[src/rtl/mips_pkg.sv]
// Shared MIPS encoding constants and the program-loader state type.
// Used by instr_packer and instr_encode_loader.
package mips_pkg;

    // Instruction format codes, identical to the decoder's Type field
    localparam logic [1:0] FMT_I   = 2'b00;
    localparam logic [1:0] FMT_J   = 2'b01;
    localparam logic [1:0] FMT_R   = 2'b10;
    localparam logic [1:0] FMT_NOP = 2'b11;

    // Opcodes that select the R and J formats
    localparam logic [5:0] OPC_SPECIAL = 6'h00;
    localparam logic [5:0] OPC_J       = 6'h02;
    localparam logic [5:0] OPC_JAL     = 6'h03;

    // Function codes of the only R instructions that use the shamt field
    localparam logic [5:0] FUN_SLL = 6'h00;
    localparam logic [5:0] FUN_SRL = 6'h02;
    localparam logic [5:0] FUN_SRA = 6'h03;

    typedef enum logic [1:0] {
        ST_IDLE = 2'd0,
        ST_LOAD = 2'd1,
        ST_DONE = 2'd2
    } loader_state_e;

    // True for the two jump opcodes (6'b00001?)
    function automatic logic is_jump_opc(input logic [5:0] opc);
        return (opc == OPC_J) || (opc == OPC_JAL);
    endfunction

endpackage

[src/rtl/instr_packer.sv]
// Combinational packer: instruction fields -> 32-bit MIPS word.
// The illegal flag is only live when the ENC_CHECK_EN macro is defined;
// otherwise it is constant 0 and every beat is encoded as-is.
module instr_packer (
    input  logic [1:0]  fmt,
    input  logic [5:0]  opc,
    input  logic [5:0]  fun,
    input  logic [4:0]  rs,
    input  logic [4:0]  rt,
    input  logic [4:0]  rd,
    input  logic [4:0]  sa,
    input  logic [15:0] imm,
    input  logic [25:0] iindex,
    output logic [31:0] word,
    output logic        illegal
);
    import mips_pkg::*;

`ifdef ENC_CHECK_EN
    localparam bit CHECK_EN = 1'b1;
`else
    localparam bit CHECK_EN = 1'b0;
`endif

    logic bad;

    // Assemble the word for the selected format; fields a format does not use are ignored
    always_comb begin
        word = 32'h0;
        case (fmt)
            FMT_R:   word = {opc, rs, rt, rd, sa, fun};
            FMT_I:   word = {opc, rs, rt, imm};
            FMT_J:   word = {opc, iindex};
            default: word = 32'h0;
        endcase
    end

    // Detect field combinations the decoder would not map back to the same format
    always_comb begin
        bad = 1'b0;
        case (fmt)
            FMT_R:   bad = (opc != OPC_SPECIAL) ||
                           ((sa != 5'd0) && !((fun == FUN_SLL) || (fun == FUN_SRL) || (fun == FUN_SRA)));
            FMT_J:   bad = !is_jump_opc(opc);
            FMT_I:   bad = (opc == OPC_SPECIAL) || is_jump_opc(opc);
            default: bad = 1'b0;
        endcase
    end

    assign illegal = CHECK_EN & bad;

endmodule

[src/rtl/instr_encode_loader.sv]
// Program loader: takes instruction fields over a valid/ready stream, packs
// them into MIPS words and writes them to consecutive IMEM addresses starting
// at BASE_ADDR. Optional field legality checking via the ENC_CHECK_EN macro.
module instr_encode_loader #(
    parameter int ADDR_W    = 8,
    parameter int BASE_ADDR = 0
) (
    input  logic              clk,
    input  logic              reset,
    input  logic              start,
    input  logic              in_valid,
    output logic              in_ready,
    input  logic [1:0]        in_fmt,
    input  logic [5:0]        in_opc,
    input  logic [5:0]        in_fun,
    input  logic [4:0]        in_rs,
    input  logic [4:0]        in_rt,
    input  logic [4:0]        in_rd,
    input  logic [4:0]        in_sa,
    input  logic [15:0]       in_imm,
    input  logic [25:0]       in_iindex,
    input  logic              in_last,
    output logic              imem_we,
    output logic [ADDR_W-1:0] imem_addr,
    output logic [31:0]       imem_wdata,
    output logic              busy,
    output logic              done,
    output logic              overflow,
    output logic [ADDR_W:0]   word_count,
    output logic              enc_err
);
    import mips_pkg::*;

    localparam int              CAP_INT  = (1 << ADDR_W) - BASE_ADDR;
    localparam logic [ADDR_W:0]   CAPACITY = CAP_INT[ADDR_W:0];
    localparam logic [ADDR_W-1:0] BASE_PTR = BASE_ADDR[ADDR_W-1:0];
    localparam logic [ADDR_W-1:0] LAST_PTR = '1;

    loader_state_e     state;
    loader_state_e     state_nxt;
    logic [ADDR_W-1:0] ptr;
    logic              full;
    logic              accept;
    logic              write_ok;
    logic              offered_full;
    logic [31:0]       packed_word;
    logic              packed_illegal;

    instr_packer u_packer (
        .fmt     (in_fmt),
        .opc     (in_opc),
        .fun     (in_fun),
        .rs      (in_rs),
        .rt      (in_rt),
        .rd      (in_rd),
        .sa      (in_sa),
        .imm     (in_imm),
        .iindex  (in_iindex),
        .word    (packed_word),
        .illegal (packed_illegal)
    );

    // start always wins over a beat in the same cycle, so it masks acceptance
    assign full         = (word_count >= CAPACITY);
    assign in_ready     = (state == ST_LOAD) && !full;
    assign accept       = in_valid && in_ready && !start;
    assign write_ok     = accept && !packed_illegal;
    assign offered_full = (state == ST_LOAD) && full && in_valid && !start;
    assign busy         = (state == ST_LOAD);
    assign done         = (state == ST_DONE);

    // State register
    always_ff @(posedge clk or posedge reset) begin
        if (reset) begin
            state <= ST_IDLE;
        end else begin
            state <= state_nxt;
        end
    end

    // Next state: start restarts from anywhere; LOAD ends on the last beat or on a beat offered while full
    always_comb begin
        state_nxt = state;
        if (start) begin
            state_nxt = ST_LOAD;
        end else if (state == ST_LOAD) begin
            if (accept && in_last) begin
                state_nxt = ST_DONE;
            end else if (offered_full) begin
                state_nxt = ST_DONE;
            end
        end
    end

    // Write port, pointer, word count and overflow; the pointer saturates instead of wrapping
    always_ff @(posedge clk or posedge reset) begin
        if (reset) begin
            imem_we    <= 1'b0;
            imem_addr  <= '0;
            imem_wdata <= 32'h0;
            ptr        <= BASE_PTR;
            word_count <= '0;
            overflow   <= 1'b0;
        end else begin
            imem_we <= write_ok;
            if (start) begin
                ptr        <= BASE_PTR;
                word_count <= '0;
                overflow   <= 1'b0;
            end else begin
                if (write_ok) begin
                    imem_addr  <= ptr;
                    imem_wdata <= packed_word;
                    word_count <= word_count + 1'b1;
                    if (ptr != LAST_PTR) begin
                        ptr <= ptr + 1'b1;
                    end
                end
                if (offered_full) begin
                    overflow <= 1'b1;
                end
            end
        end
    end

`ifdef ENC_CHECK_EN
    // Sticky flag for beats that were accepted but dropped as illegal
    always_ff @(posedge clk or posedge reset) begin
        if (reset) begin
            enc_err <= 1'b0;
        end else if (start) begin
            enc_err <= 1'b0;
        end else if (accept && packed_illegal) begin
            enc_err <= 1'b1;
        end
    end
`else
    assign enc_err = 1'b0;
`endif

endmodule
[config.mk]
export PLATFORM = asap7
export DESIGN_NAME = instr_encode_loader
export DESIGN_NICKNAME = d
export VERILOG_FILES = /design/src/rtl/mips_pkg.sv /design/src/rtl/instr_packer.sv /design/src/rtl/instr_encode_loader.sv
export SDC_FILE = /design/constraint.sdc
export NUM_CORES = 1
export LEC_CHECK = 0
export BUFFER_PORTS_ARGS = -buffer_cell BUFx2_ASAP7_75t_R
export CAP_MARGIN = 10
export CORE_ASPECT_RATIO = 1.5
export CORE_MARGIN = 0.5
export CORE_UTILIZATION = 55
export CORNER = WC
export CTS_CLUSTER_SIZE = 24
export DETAILED_ROUTE_END_ITERATION = 6
export GPL_TIMING_DRIVEN = 0
export PLACE_DENSITY_LB_ADDON = 0.05
export SYNTH_ARGS = -nofsm -noshare
export SYNTH_HDL_FRONTEND = slang
export SYNTH_SLANG_ARGS = --single-unit
[constraint.sdc]
# times in ps, capacitances in fF
create_clock -name clk -period 852 [get_ports clk]
set_input_delay 255.6 -clock clk [delete_from_list [all_inputs] [get_ports clk]]
set_output_delay 255.6 -clock clk [all_outputs]
set_load 10 [all_outputs]
After elaboration in Yosys (flattened, before gate mapping)
Cells that the tools add are included.
{"block": "totals", "register_bits": 61, "output_inout_bits": 55, "elab_cells": 46}
{"block": "op_classes", "bitwise_logic": 1, "order_cmp": 1, "n_eq_ne": 5, "n_mux": 12, "n_reduce_logical": 18, "n_addsub": 2}
{"op": "32-bit case mux with 3 select lines", "count": 1}
{"op": "8-bit 2-to-1 mux", "count": 3}
{"op": "9-bit 2-to-1 mux", "count": 2}
{"op": "9-bit by 1-bit adder with 9-bit output (second input constant)", "count": 1}
{"op": "9-bit greater-or-equal comparator (second input constant)", "count": 1}
{"op": "8-bit by 1-bit adder with 8-bit output (second input constant)", "count": 1}
{"op": "2-bit 2-to-1 mux", "count": 4}
{"op": "8-bit inequality test (second input constant)", "count": 1}
{"op": "2-bit nonzero test", "count": 4}
{"op": "1-bit logical AND", "count": 7}
{"op": "2-bit AND reduction", "count": 3}
{"op": "2-bit by 1-bit == test with 1-bit output (second input constant)", "count": 2}
{"op": "2-bit == test (second input constant)", "count": 2}
{"op": "3-bit nonzero test", "count": 1}
{"op": "1-bit logical NOT", "count": 2}
{"op": "2-bit logical NOT", "count": 1}
{"op": "1-bit 2-to-1 mux", "count": 2}
{"op": "1-bit NOT", "count": 1}

Logic depth before layout (Yosys ltp)
Gate-level depths: netlist of run 1.
{"block": "logic_depth", "ltp_word": 9, "depth_mapped": 6}

By module
A second synthesis of run 1 with hierarchy kept.
{"block": "unflattened", "cells_unflattened": 366, "area_unflattened_um2": 50.680}
{"module": "instr_encode_loader", "seq_area_each_um2": 23.124, "cells_each": 289, "area_per_inst_um2": 42.340, "n_inst": 1}
{"module": "instr_packer", "seq_area_each_um2": 0.000, "cells_each": 77, "area_per_inst_um2": 8.340, "n_inst": 1}

Least setup slack after synthesis of run 1
No wires, ideal clock.
{"block": "synth_path", "kind": "input-to-reg", "start": "input in_valid", "end": "register imem_addr[0]", "cell_stages": 6, "setup_time_ps": 35.5, "t_arrival_ps": 492.5, "setup_slack_ps": 323.9, "path_buffers": 2, "path_cell_list": "NAND2x1 OR4x1 INVx2 BUFx6f BUFx3 OA21x2"}
{"block": "synth_between", "elab_chain_len": 3}
{"element": "start: declaration", "line_no": "instr_encode_loader.sv:11", "source": "input logic in_valid,"}
{"element": "1-bit logical AND (2 in a row)", "line_no": "instr_encode_loader.sv:66", "source": "assign accept = in_valid && in_ready && !start;"}
{"element": "named net accept", "line_no": "instr_encode_loader.sv:43", "source": "logic accept;"}
{"element": "2-bit AND reduction (no line)"}
{"element": "end signal: assignment", "line_no": "instr_encode_loader.sv:112", "source": "imem_addr <= ptr;"}
{"element": "end: declaration", "line_no": "instr_encode_loader.sv:24", "source": "output logic [ADDR_W-1:0] imem_addr,"}
The timed path passes the listed nets, and every way through them passes these cells.
A chain may end at the register's enable or synchronous reset.

Worst setup path after layout of run 1
{"block": "layout_path", "start": "register state[1]", "end": "output done"}
{"block": "layout_between", "elab_chain_len": 1}
{"element": "start: declaration", "line_no": "instr_encode_loader.sv:39", "source": "loader_state_e state;"}
{"element": "start signal: assignment", "line_no": "instr_encode_loader.sv:77", "source": "state <= state_nxt;"}
{"element": "2-bit == test", "line_no": "instr_encode_loader.sv:70", "source": "assign done = (state == ST_DONE);"}
{"element": "end: declaration", "line_no": "instr_encode_loader.sv:27", "source": "output logic done,"}
Every way passes these cells.

==> run_results.csv, run 1 <==
group,metric,value,unit
die,initial_utilization,0.564,
clocking,worst_setup_hold_path_clk_slew,33,ps
grt,grt_util_all_layers,0.129,
logic_synthesis,synth_seq_cells,61,
logic_synthesis,syn_avg_cell_area,0.143,µm²
clocking,clock-root-buffer,"BUFx4",
die,core_area,82.5,µm²
grt,first_global_vias,3855,
finish,mostFrequentLayoutCells,"BUFx2 (153), DFFASRHQNx1 (61), TIEHIx1 (61)",
power_and_ir_drop,powerDensity,3430,nW/µm²
detailed_routing,route.antenna.remaining_nets,0,
detailed_routing,dr.first_iter.drc_count,101,
sta,worst_pin_slew,97.9,ps
finish,area.growth.synth_to_final,37.0,%
power_and_ir_drop,seqPwrFrac,0.323,
setup_path,worstPathRequired,596,ps
sta,setup_viol,0,
setup_path,setup.worst_path.start_class,"register",
place,routabilityCongestion,0.588,
sta,setup_repair_after_global_routing_missed_its_margin,"no",
sta,finalCriticalPeriod,621,ps
die,die_h,12.3,µm
place,dpl.hpwl,821,µm
logic_synthesis,synth-seq-area-share,0.497,
clocking,cts_max_level,3,
finish,antennaDiodeCount,0,
sta,fin_hold_ws,98.7,ps
sta,final_worst_path_cycle_share,0.729,
grt,maximum_number_of_pins_on_one_net_before_global_route_repair,32,
hold_path,hold_path_class,"reg2reg",
status,run_status,"complete, no violations",
power_and_ir_drop,combinationalPowerShare,0.433,
logic_synthesis,yosysTopAreaCell,"DFFASRHQNx1",
clocking,cts_post_setup_buffers_inserted,0,
place,detailedPlace.worstSlack,253,ps
sta,hold_violations,0,
finish,nets,613,
sta,setup_slack,231,ps
power_and_ir_drop,power.static_leakage,642,nW
logic_synthesis,synth_cell_type_count,24,
clocking,cts_hold_buffers,0,
detailed_routing,totalWireLength,1.05,mm
clocking,cts_buffers,9,
die,floorplan.die_area,104,µm²
finish,n_fill_cell,437,
clocking,worst_skew_pair.late_latency,90,ps
sta,worst_clock_skew,6.45,ps
die,floorplan.rows,41,
sta,fin_tns_setup,0,ps
finish,final_layout_size_suffix_gt1_frac,0.466,
clocking,ctsResizeCount,0,
logic_synthesis,dominant_cells_by_area_after_synthesis,"DFFASRHQNx1 (50%), AO221x1 (8.2%), OA21x2 (7.9%), INVx1 (5.5%), AO21x1 (4.1%)",
grt,leftover_overflow_at_the_end_of_global_routing,0,
sta,timing.final.max_slew_violations,0,
power_and_ir_drop,clockPowerShare,0.244,
clocking,numClockSinks,61,
setup_path,endpoint_kind,"primary output",
setup_path,cp_max_fo,9,
place,dpl-instance-area,61.9,µm²
power_and_ir_drop,p_sw_frac,0.427,
clocking,cts_tree,"built",
die,die-width,8.51,µm
logic_synthesis,synth_area,46.5,µm²
die,ioPinCount,136,
logic_synthesis,synth_warnings,1,
finish,final_area,63.7,µm²
clocking,clockBufferDepth,2,
power_and_ir_drop,vdd_ir_drop_max,1.55,mV
detailed_routing,post_drt_via_cell_ratio,6.33,
logic_synthesis,synthDominantCellAreaShare,0.497,
detailed_routing,wl_per_cell,1.70,µm
setup_path,timing.critical_path.arrival,366,ps
sta,max_freq,1610,MHz
place,io_buffers,134,
detailed_routing,remaining_drc_errors,0,
power_and_ir_drop,switching_power,0.0932,mW
detailed_routing,drtPass1Iterations,4,
grt,global_route_wire_length_before_repair,1.68,mm
detailed_routing,detailroute.via_count,3916,
sta,maxSlewHeadroom,0.694,
setup_path,crit_type,"reg2out",
job,maxCapViolations,0,
logic_synthesis,synth_cells,325,
power_and_ir_drop,cell_internal_pwr,0.125,mW
finish,layout_commonest_cell,"BUFx2",
-- critical path, cell delays in order, from the launching register on --
cell	delay, ps
DFFASRHQNx1	108
INVx1	62
AND2x2	48
BUFx2	57
-- power by group through the flow --
| stage | registers [mW] | clock network, mW | logic [mW] |
|---|---|---|---|
| floorplan | 0.0716 | 0 | 0.0727 |
| global placement | 0.0719 | 0 | 0.0931 |
| detailed placement | 0.0720 | 0 | 0.0943 |
| CTS | 0.0706 | 0.0532 | 0.0947 |
| global route | 0.0710 | 0.0553 | 0.0975 |
| finish | 0.0705 | 0.0532 | 0.0946 |
-- through the flow --
stage,util,std cells,power [mW]
2_1_floorplan,-,385,0.144
3_3_place_gp,0.743,601,0.165
3_5_place_dp,0.750,603,0.166
4_1_cts,0.772,619,0.218
5_1_grt,0.772,619,0.224
6_report,0.772,619,0.218
-- registers in the layout, indices dropped and copies added, names as in the netlist --
name,cells
imem_wdata,32
word_count,9
ptr,8
state,2
imem_addr,8
imem_we,1
overflow,1
-- path summary, 6_finish.rpt --
| path | from | to | slack, ps | cells after the start |
|---|---|---|---|---|
| setup / recovery | state[1] | done | 231 | 3 |
| hold / removal | ptr[7] | ptr[7] | 99 | 1 |
| setup reg to reg | word_count[8] | imem_addr[2] | 408 | 6 |
| hold reg to reg | ptr[7] | ptr[7] | 99 | 1 |
| max in group asynchronous | reset | imem_wdata[23] | 578 | 3 |
| min in group asynchronous | reset | imem_wdata[26] | 179 | 2 |
-- metal layers --
layer / routed length, µm / global-route usage
M2: 325 / 0.258
M3: 551 / 0.283
M4: 104 / 0.0262
M5: 72 / 0.0646
M6: 0 / 0
M7: 0 / 0
-- area by class of cell --
class	instances	area [µm²]	share of cell area
Multi-Input combinational cell	179	18.7	0.293
Tie cell	62	2.71	0.0426
Inverter	59	2.62	0.0412
Clock buffer	12	1.53	0.0240
Tap cell	82	2.39	0.0375
Sequential cell	61	23.1	0.363
Timing Repair Buffer	136	10.3	0.162
Clock inverter	4	0.321	0.00503
Buffer	24	2.00	0.0314
-- Yosys cell counts --
cell type / number
AND3x1: 15
INVx2: 1
DFFASRHQNx1: 61
OR5x1: 2
NAND2x1: 12
XNOR2x2: 2
BUFx2: 19
AND2x2: 21
INVx1: 58
OR2x2: 3
BUFx6f: 3
OAI21x1: 13
TIELOx1: 1
TIEHIx1: 1
NOR2x1: 1
OA211x2: 8
AO21x1: 22
OA21x2: 36
OR3x1: 9
OR4x2: 2
AOI21x1: 1
AO221x1: 26
BUFx3: 2
OR4x1: 6
-- kinds of logic (layout without fill, tap and decap cells) --
group	count (synthesis)	in the layout	share of synthesized area
compound gates	106	106	0.257
buf+inv	83	235	0.0988
simple gates	71	71	0.138
flops	61	61	0.497
other cells	2	62	0.00188
xor+xnor	2	2	0.00690
No activity file was read; power rests on OpenSTA's default activity.
==> run 2, diff against run 1 <==
Settings changed: ABC_AREA from default to 1, CORE_UTILIZATION 55 to 53.
Clock period 852 ps to 580 ps, I/O delays scaled along.
==> run_results.csv, run 2 <==
group,metric,value,unit
detailed_routing,totalWireLength,1.14,mm
setup_path,crit_path_top_delay_cell,"DFFASRHQNx1",
grt,global_route_wire_length_before_repair,1.91,mm
finish,nets,691,
clocking,worst_skew_pair.late_latency,89,ps
setup_path,worstPathRequired,406,ps
sta,setup_repair_after_global_routing_missed_its_margin,"no",
logic_synthesis,synthDominantCellAreaShare,0.398,
setup_path,timing.critical_path.buf_inv,2,
finish,area.growth.synth_to_final,29.9,%
power_and_ir_drop,powerDensity,4120,nW/µm²
clocking,cts_tree,"built",
setup_path,worst_r2r_endpoint,"imem_addr[1]",
die,floorplan.die_area,132,µm²
power_and_ir_drop,power.static_leakage,763,nW
die,floorplan.rows,47,
power_and_ir_drop,clockPowerShare,0.245,
sta,final_worst_path_cycle_share,0.902,
setup_path,critical_path.reg2reg.startpoint,"state[1]",
finish,largestRegisters,"imem_wdata x32, word_count x9",
finish,final_layout_size_suffix_gt1_frac,0.398,
grt,grt_util_all_layers,0.113,
logic_synthesis,syn_avg_cell_area,0.143,µm²
logic_synthesis,synth_warnings,1,
sta,setup_viol,0,
sta,maxSlewHeadroom,0.660,
die,ioPinCount,136,
hold_path,hold_start,"word_count[3]",
detailed_routing,drtPass1Iterations,4,
power_and_ir_drop,combinationalPowerShare,0.452,
hold_path,worstHoldPathCells,1,
power_and_ir_drop,cell_internal_pwr,0.172,mW
clocking,cts_post_setup_buffers_inserted,0,
die,initial_utilization,0.540,
detailed_routing,wl_per_cell,1.61,µm
setup_path,kind_of_cell_adding_the_most_delay_to_the_critical_path,"flip-flops",
hold_path,hold_path_class,"reg2reg",
power_and_ir_drop,seqPwrFrac,0.304,
logic_synthesis,synth_area,58.0,µm²
logic_synthesis,synth_cell_type_count,30,
setup_path,crit_type,"reg2out",
grt,gr-usage-m2,0.213,
hold_path,whs_endpoint,"word_count[3]",
finish,n_fill_cell,598,
clocking,ctsResizeCount,0,
sta,finalCriticalPeriod,523,ps
detailed_routing,post_drt_via_cell_ratio,5.98,
detailed_routing,dr.first_iter.drc_count,39,
finish,final_cells,707,
clocking,cts_hold_buffers,0,
logic_synthesis,commonest_cells_in_the_netlist,"OAI21x1 (66), DFFASRHQNx1 (61), INVx1 (45)",
power_and_ir_drop,totalPowerFinal,0.311,mW
setup_path,critical_path_depth,3,
sta,max_freq,1910,MHz
place,dpl.cell_count,693,
sta,fin_tns_setup,0,ps
sta,worst_pin_slew,109,ps
sta,timing.final.max_slew_violations,0,
die,die_h,13.8,µm
job,maxCapViolations,0,
setup_path,setup.worst_path.start_class,"register",
sta,worst_clock_skew,5.96,ps
grt,global_route.peak_usage_layer,"M3",
setup_path,timing.critical_path.arrival,349,ps
setup_path,r2r.worst_path.cells,9,
detailed_routing,route.antenna.remaining_nets,0,
status,run_status,"complete, no violations",
setup_path,cp_max_fo,3,
finish,antennaDiodeCount,0,
setup_path,r2r_slack,164,ps
grt,maximum_number_of_pins_on_one_net_before_global_route_repair,28,
place,io_buffers,132,
die,core_area,108,µm²
logic_synthesis,synth_most_common_cell,"OAI21x1",
clocking,clock-root-buffer,"BUFx4",
logic_synthesis,synth_seq_cells,61,
clocking,worst_setup_hold_path_clk_slew,31,ps
finish,registers.top_by_ff_count,"imem_wdata",
grt,global_route.usage.m3,0.248,
finish,layout_commonest_cell,"BUFx2",
logic_synthesis,async_reset_ff_frac,1.00,
logic_synthesis,dominant_cells_by_area_after_synthesis,"DFFASRHQNx1 (40%), OAI21x1 (13%), NAND2x2 (5.5%), AND3x1 (5.3%), AOI211x1 (5.1%)",
logic_synthesis,synth_cells,405,
clocking,clockBufferDepth,2,
die,die-width,9.54,µm
grt,use_m4,0.0492,
finish,largest_register_ffs,32,
setup_path,timing.critical_path.cells,"INVx1 -> AND3x1 -> BUFx2",
grt,first_global_vias,4352,
grt,leftover_overflow_at_the_end_of_global_routing,0,
clocking,numClockSinks,61,
power_and_ir_drop,vdd_ir_drop_max,1.36,mV
detailed_routing,detailroute.via_count,4230,
clocking,cts_buffers,9,
sta,hold_violations,0,
place,routabilityCongestion,0.557,
clocking,cts_max_level,3,
detailed_routing,remaining_drc_errors,0,
power_and_ir_drop,switching_power,0.138,mW
setup_path,endpoint_kind,"primary output",
logic_synthesis,synth-seq-area-share,0.398,
power_and_ir_drop,p_sw_frac,0.443,
logic_synthesis,postSynth.topFlopCell,"DFFASRHQNx1",
finish,mostFrequentLayoutCells,"BUFx2 (149), OAI21x1 (66), DFFASRHQNx1 (61), TIEHIx1 (61), INVx1 (44)",
place,dpl.hpwl,942,µm
logic_synthesis,yosysTopAreaCell,"DFFASRHQNx1",
setup_path,critical_path.max_stage_delay,119,ps
[run 2: cell families (layout without fill, tap and decap cells)]
kind of cell | Yosys count | count (layout) | share of synthesized area
simple gates | 130 | 130 | 0.236
xor+xnor | 3 | 3 | 0.00829
flops | 61 | 61 | 0.398
buf+inv | 97 | 245 | 0.110
other cells | 2 | 62 | 0.00151
compound gates | 112 | 112 | 0.246
[run 2: cell type report]
type	instances	area, µm²	share of cell area
Timing Repair Buffer	134	10.2	0.135
Tap cell	94	2.74	0.0364
Multi-Input combinational cell	245	28.4	0.377
Buffer	29	3.06	0.0406
Tie cell	62	2.71	0.0360
Sequential cell	61	23.1	0.307
Inverter	68	3.35	0.0445
Clock buffer	14	1.75	0.0232
[run 2: layer usage]
layer,up-vias,wire (µm)
M7,-,0
M6,0,0
M5,0,50
M4,71,109
M3,243,627
M2,2261,351
M1,1655,-
[run 2: power groups by stage]
stage          clock network (mW)  registers [mW]  logic [mW]
6_report                   0.0760          0.0943       0.140
4_1_cts                    0.0768          0.0944       0.141
3_5_place_dp                    0          0.0962       0.141
5_1_grt                    0.0804          0.0949       0.146
3_3_place_gp                    0          0.0962       0.139
2_1_floorplan                   0          0.0954       0.112
[run 2: per-stage QoR]
| stage | utilization | hold WS (ps) | setup slack (ps) | instance area [µm²] |
|---|---|---|---|---|
| after floorplan | - | 86.5 | 131 | 60.7 |
| after global placement | 0.679 | 90.3 | 13.5 | 73.0 |
| after detailed placement | 0.685 | 92.2 | 102 | 73.6 |
| after CTS | 0.701 | 92.4 | 53.1 | 75.4 |
| after global routing | 0.701 | 91.8 | 42.0 | 75.4 |
| final | 0.701 | 93.2 | 56.7 | 75.4 |
[run 2: how the worst max path moves through the flow]
| stage | startpoint | end | slack [ps] |
|---|---|---|---|
| floorplan | reset | imem_addr[0] | 131 |
| global placement | reset | word_count[4] | 13 |
| detailed placement | in_fmt[0] | imem_wdata[0] | 102 |
| CTS | state[0] | in_ready | 53 |
| global route | state[0] | in_ready | 42 |
| finish | state[0] | in_ready | 57 |
==> run 3, diff against run 2 <==
Settings changed: ABC_AREA 1 to default, CORE_UTILIZATION 53 to 51.
==> run_results.csv, run 3 (synthesized netlist as in run 1, its figures left out) <==
group,metric,value,unit
status,run_status,"complete, no violations",
job,maxCapViolations,0,
power_and_ir_drop,totalPowerFinal,0.327,mW
detailed_routing,route.layer.m2.wl,318,µm
setup_path,cp_max_fo,9,
detailed_routing,top_signal_layer_used,"M5",
detailed_routing,drtPass1Iterations,4,
setup_path,endpoint_kind,"primary output",
power_and_ir_drop,powerDensity,5100,nW/µm²
finish,area.growth.synth_to_final,37.9,%
detailed_routing,m3WireLength,516,µm
clocking,ctsResizeCount,0,
clocking,cts_max_level,3,
finish,final_area,64.1,µm²
die,floorplan.rows,43,
setup_path,worstPathRequired,406,ps
die,floorplan.die_area,112,µm²
detailed_routing,dr.first_iter.drc_count,79,
place,dpl-instance-area,62.1,µm²
die,die-width,8.80,µm
sta,hold_violations,0,
hold_path,hold_path_class,"in2async",
clocking,clock-root-buffer,"BUFx4",
clocking,worst_skew_pair.late_latency,89,ps
finish,largest_register_ffs,32,
place,routabilityCongestion,0.548,
sta,final_worst_path_cycle_share,0.932,
finish,layout_commonest_cell,"BUFx2",
sta,finalCriticalPeriod,540,ps
finish,n_fill_cell,507,
setup_path,crit_type,"reg2out",
finish,largestRegisters,"imem_wdata x32, word_count x9",
grt,leftover_overflow_at_the_end_of_global_routing,0,
place,dpl.hpwl,780,µm
setup_path,setup.worst_path.start_class,"register",
grt,grt_util_all_layers,0.113,
detailed_routing,totalWireLength,1.00,mm
detailed_routing,m4_length,100,µm
place,io_buffers,134,
setup_path,timing.critical_path.arrival,366,ps
sta,setup_viol,0,
clocking,cts_post_setup_buffers_inserted,0,
clocking,cts_tree,"built",
clocking,cts_buffers,9,
sta,max_freq,1850,MHz
finish,utilization,0.715,
grt,global_route_wire_length_before_repair,1.62,mm
finish,final_layout_size_suffix_gt1_frac,0.466,
finish,registers.top_by_ff_count,"imem_wdata",
finish,final_cells,623,
sta,setup_repair_after_global_routing_missed_its_margin,"no",
sta,maxSlewHeadroom,0.697,
die,ioPinCount,136,
clocking,numClockSinks,61,
power_and_ir_drop,power.static_leakage,649,nW
die,die_h,12.7,µm
clocking,worst_setup_hold_path_clk_slew,31,ps
clocking,clockBufferDepth,2,
die,initial_utilization,0.519,
finish,mostFrequentLayoutCells,"BUFx2 (154), DFFASRHQNx1 (61), TIEHIx1 (61)",
sta,timing.final.max_slew_violations,0,
finish,nets,613,
detailed_routing,remaining_drc_errors,0,
detailed_routing,post_drt_via_cell_ratio,6.17,
grt,first_global_vias,3699,
sta,worst_pin_slew,96.8,ps
power_and_ir_drop,vdd_ir_drop_max,1.89,mV
sta,fin_tns_setup,0,ps
grt,maximum_number_of_pins_on_one_net_before_global_route_repair,30,
sta,worst_clock_skew,5.46,ps
place,dpl.cell_count,607,
die,core_area,89.7,µm²
finish,antennaDiodeCount,0,
clocking,cts_hold_buffers,0,
detailed_routing,wl_per_cell,1.61,µm
detailed_routing,route.antenna.remaining_nets,0,
detailed_routing,detailroute.via_count,3845,
-- run 3: changes by cell type in the layout (fill, tap and decap cells not counted), moves of 13 or more --
cell      before  now
AND2x2         8   21
AND3x1        35   15
AO21x1         3   22
AO221x1        0   26
AOI211x1      17    0
INVx1         44   57
INVx2         22    1
NAND2x1       32   12
NAND2x2       22    0
NOR2x1        16    1
OA21x2         5   36
OAI21x1       66   13
-- run 3: through the flow --
stage	hold WS (ps)	setup slack, ps
final	91.2	39.7
after global routing	84.3	22.5
after CTS	89.1	38.8
after detailed placement	102	63.1
after global placement	100	32.6
after floorplan	91.8	131
-- run 3: worst paths after layout --
path                          startpoint             end  slack [ps]  depth (start not counted)
max                             state[1]            done          40                          3
min                                reset   word_count[4]          91                          2
max reg2reg                word_count[8]    imem_addr[0]         142                          6
min reg2reg                       ptr[7]          ptr[7]         100                          1
max in group asynchronous          reset  imem_wdata[15]         366                          4
min in group clk                  ptr[7]          ptr[7]         100                          1
-- run 3: critical path: stages (launching register included) --
cell	delay (ps)
DFFASRHQNx1	110
INVx1	62
AND2x2	47
BUFx2	57
-- run 3: layout make-up --
cell class | instances | area (µm²) | area share
clock buffer | 15 | 1.98 | 0.0309
timing repair buffer | 136 | 10.4 | 0.162
buffer | 24 | 2.00 | 0.0312
sequential | 61 | 23.1 | 0.361
multi-input combinational | 179 | 18.7 | 0.291
tie | 62 | 2.71 | 0.0423
inverter | 59 | 2.62 | 0.0409
clock inverter | 1 | 0.0729 | 0.00114
tap | 86 | 2.51 | 0.0391
-- run 3: power by group --
part / total, mW / internal [mW] / switching [mW]
registers: 0.103 / 0.0981 / 0.00509
logic: 0.139 / 0.0438 / 0.0943
clock network: 0.0850 / 0.0506 / 0.0344
-- run 3: metal layers --
| layer | vias to the layer above | track usage |
|---|---|---|
| M7 | - | 0 |
| M6 | 0 | 0 |
| M5 | 0 | 0.0524 |
| M4 | 100 | 0.0442 |
| M3 | 266 | 0.237 |
| M2 | 2022 | 0.222 |
| M1 | 1457 | - |
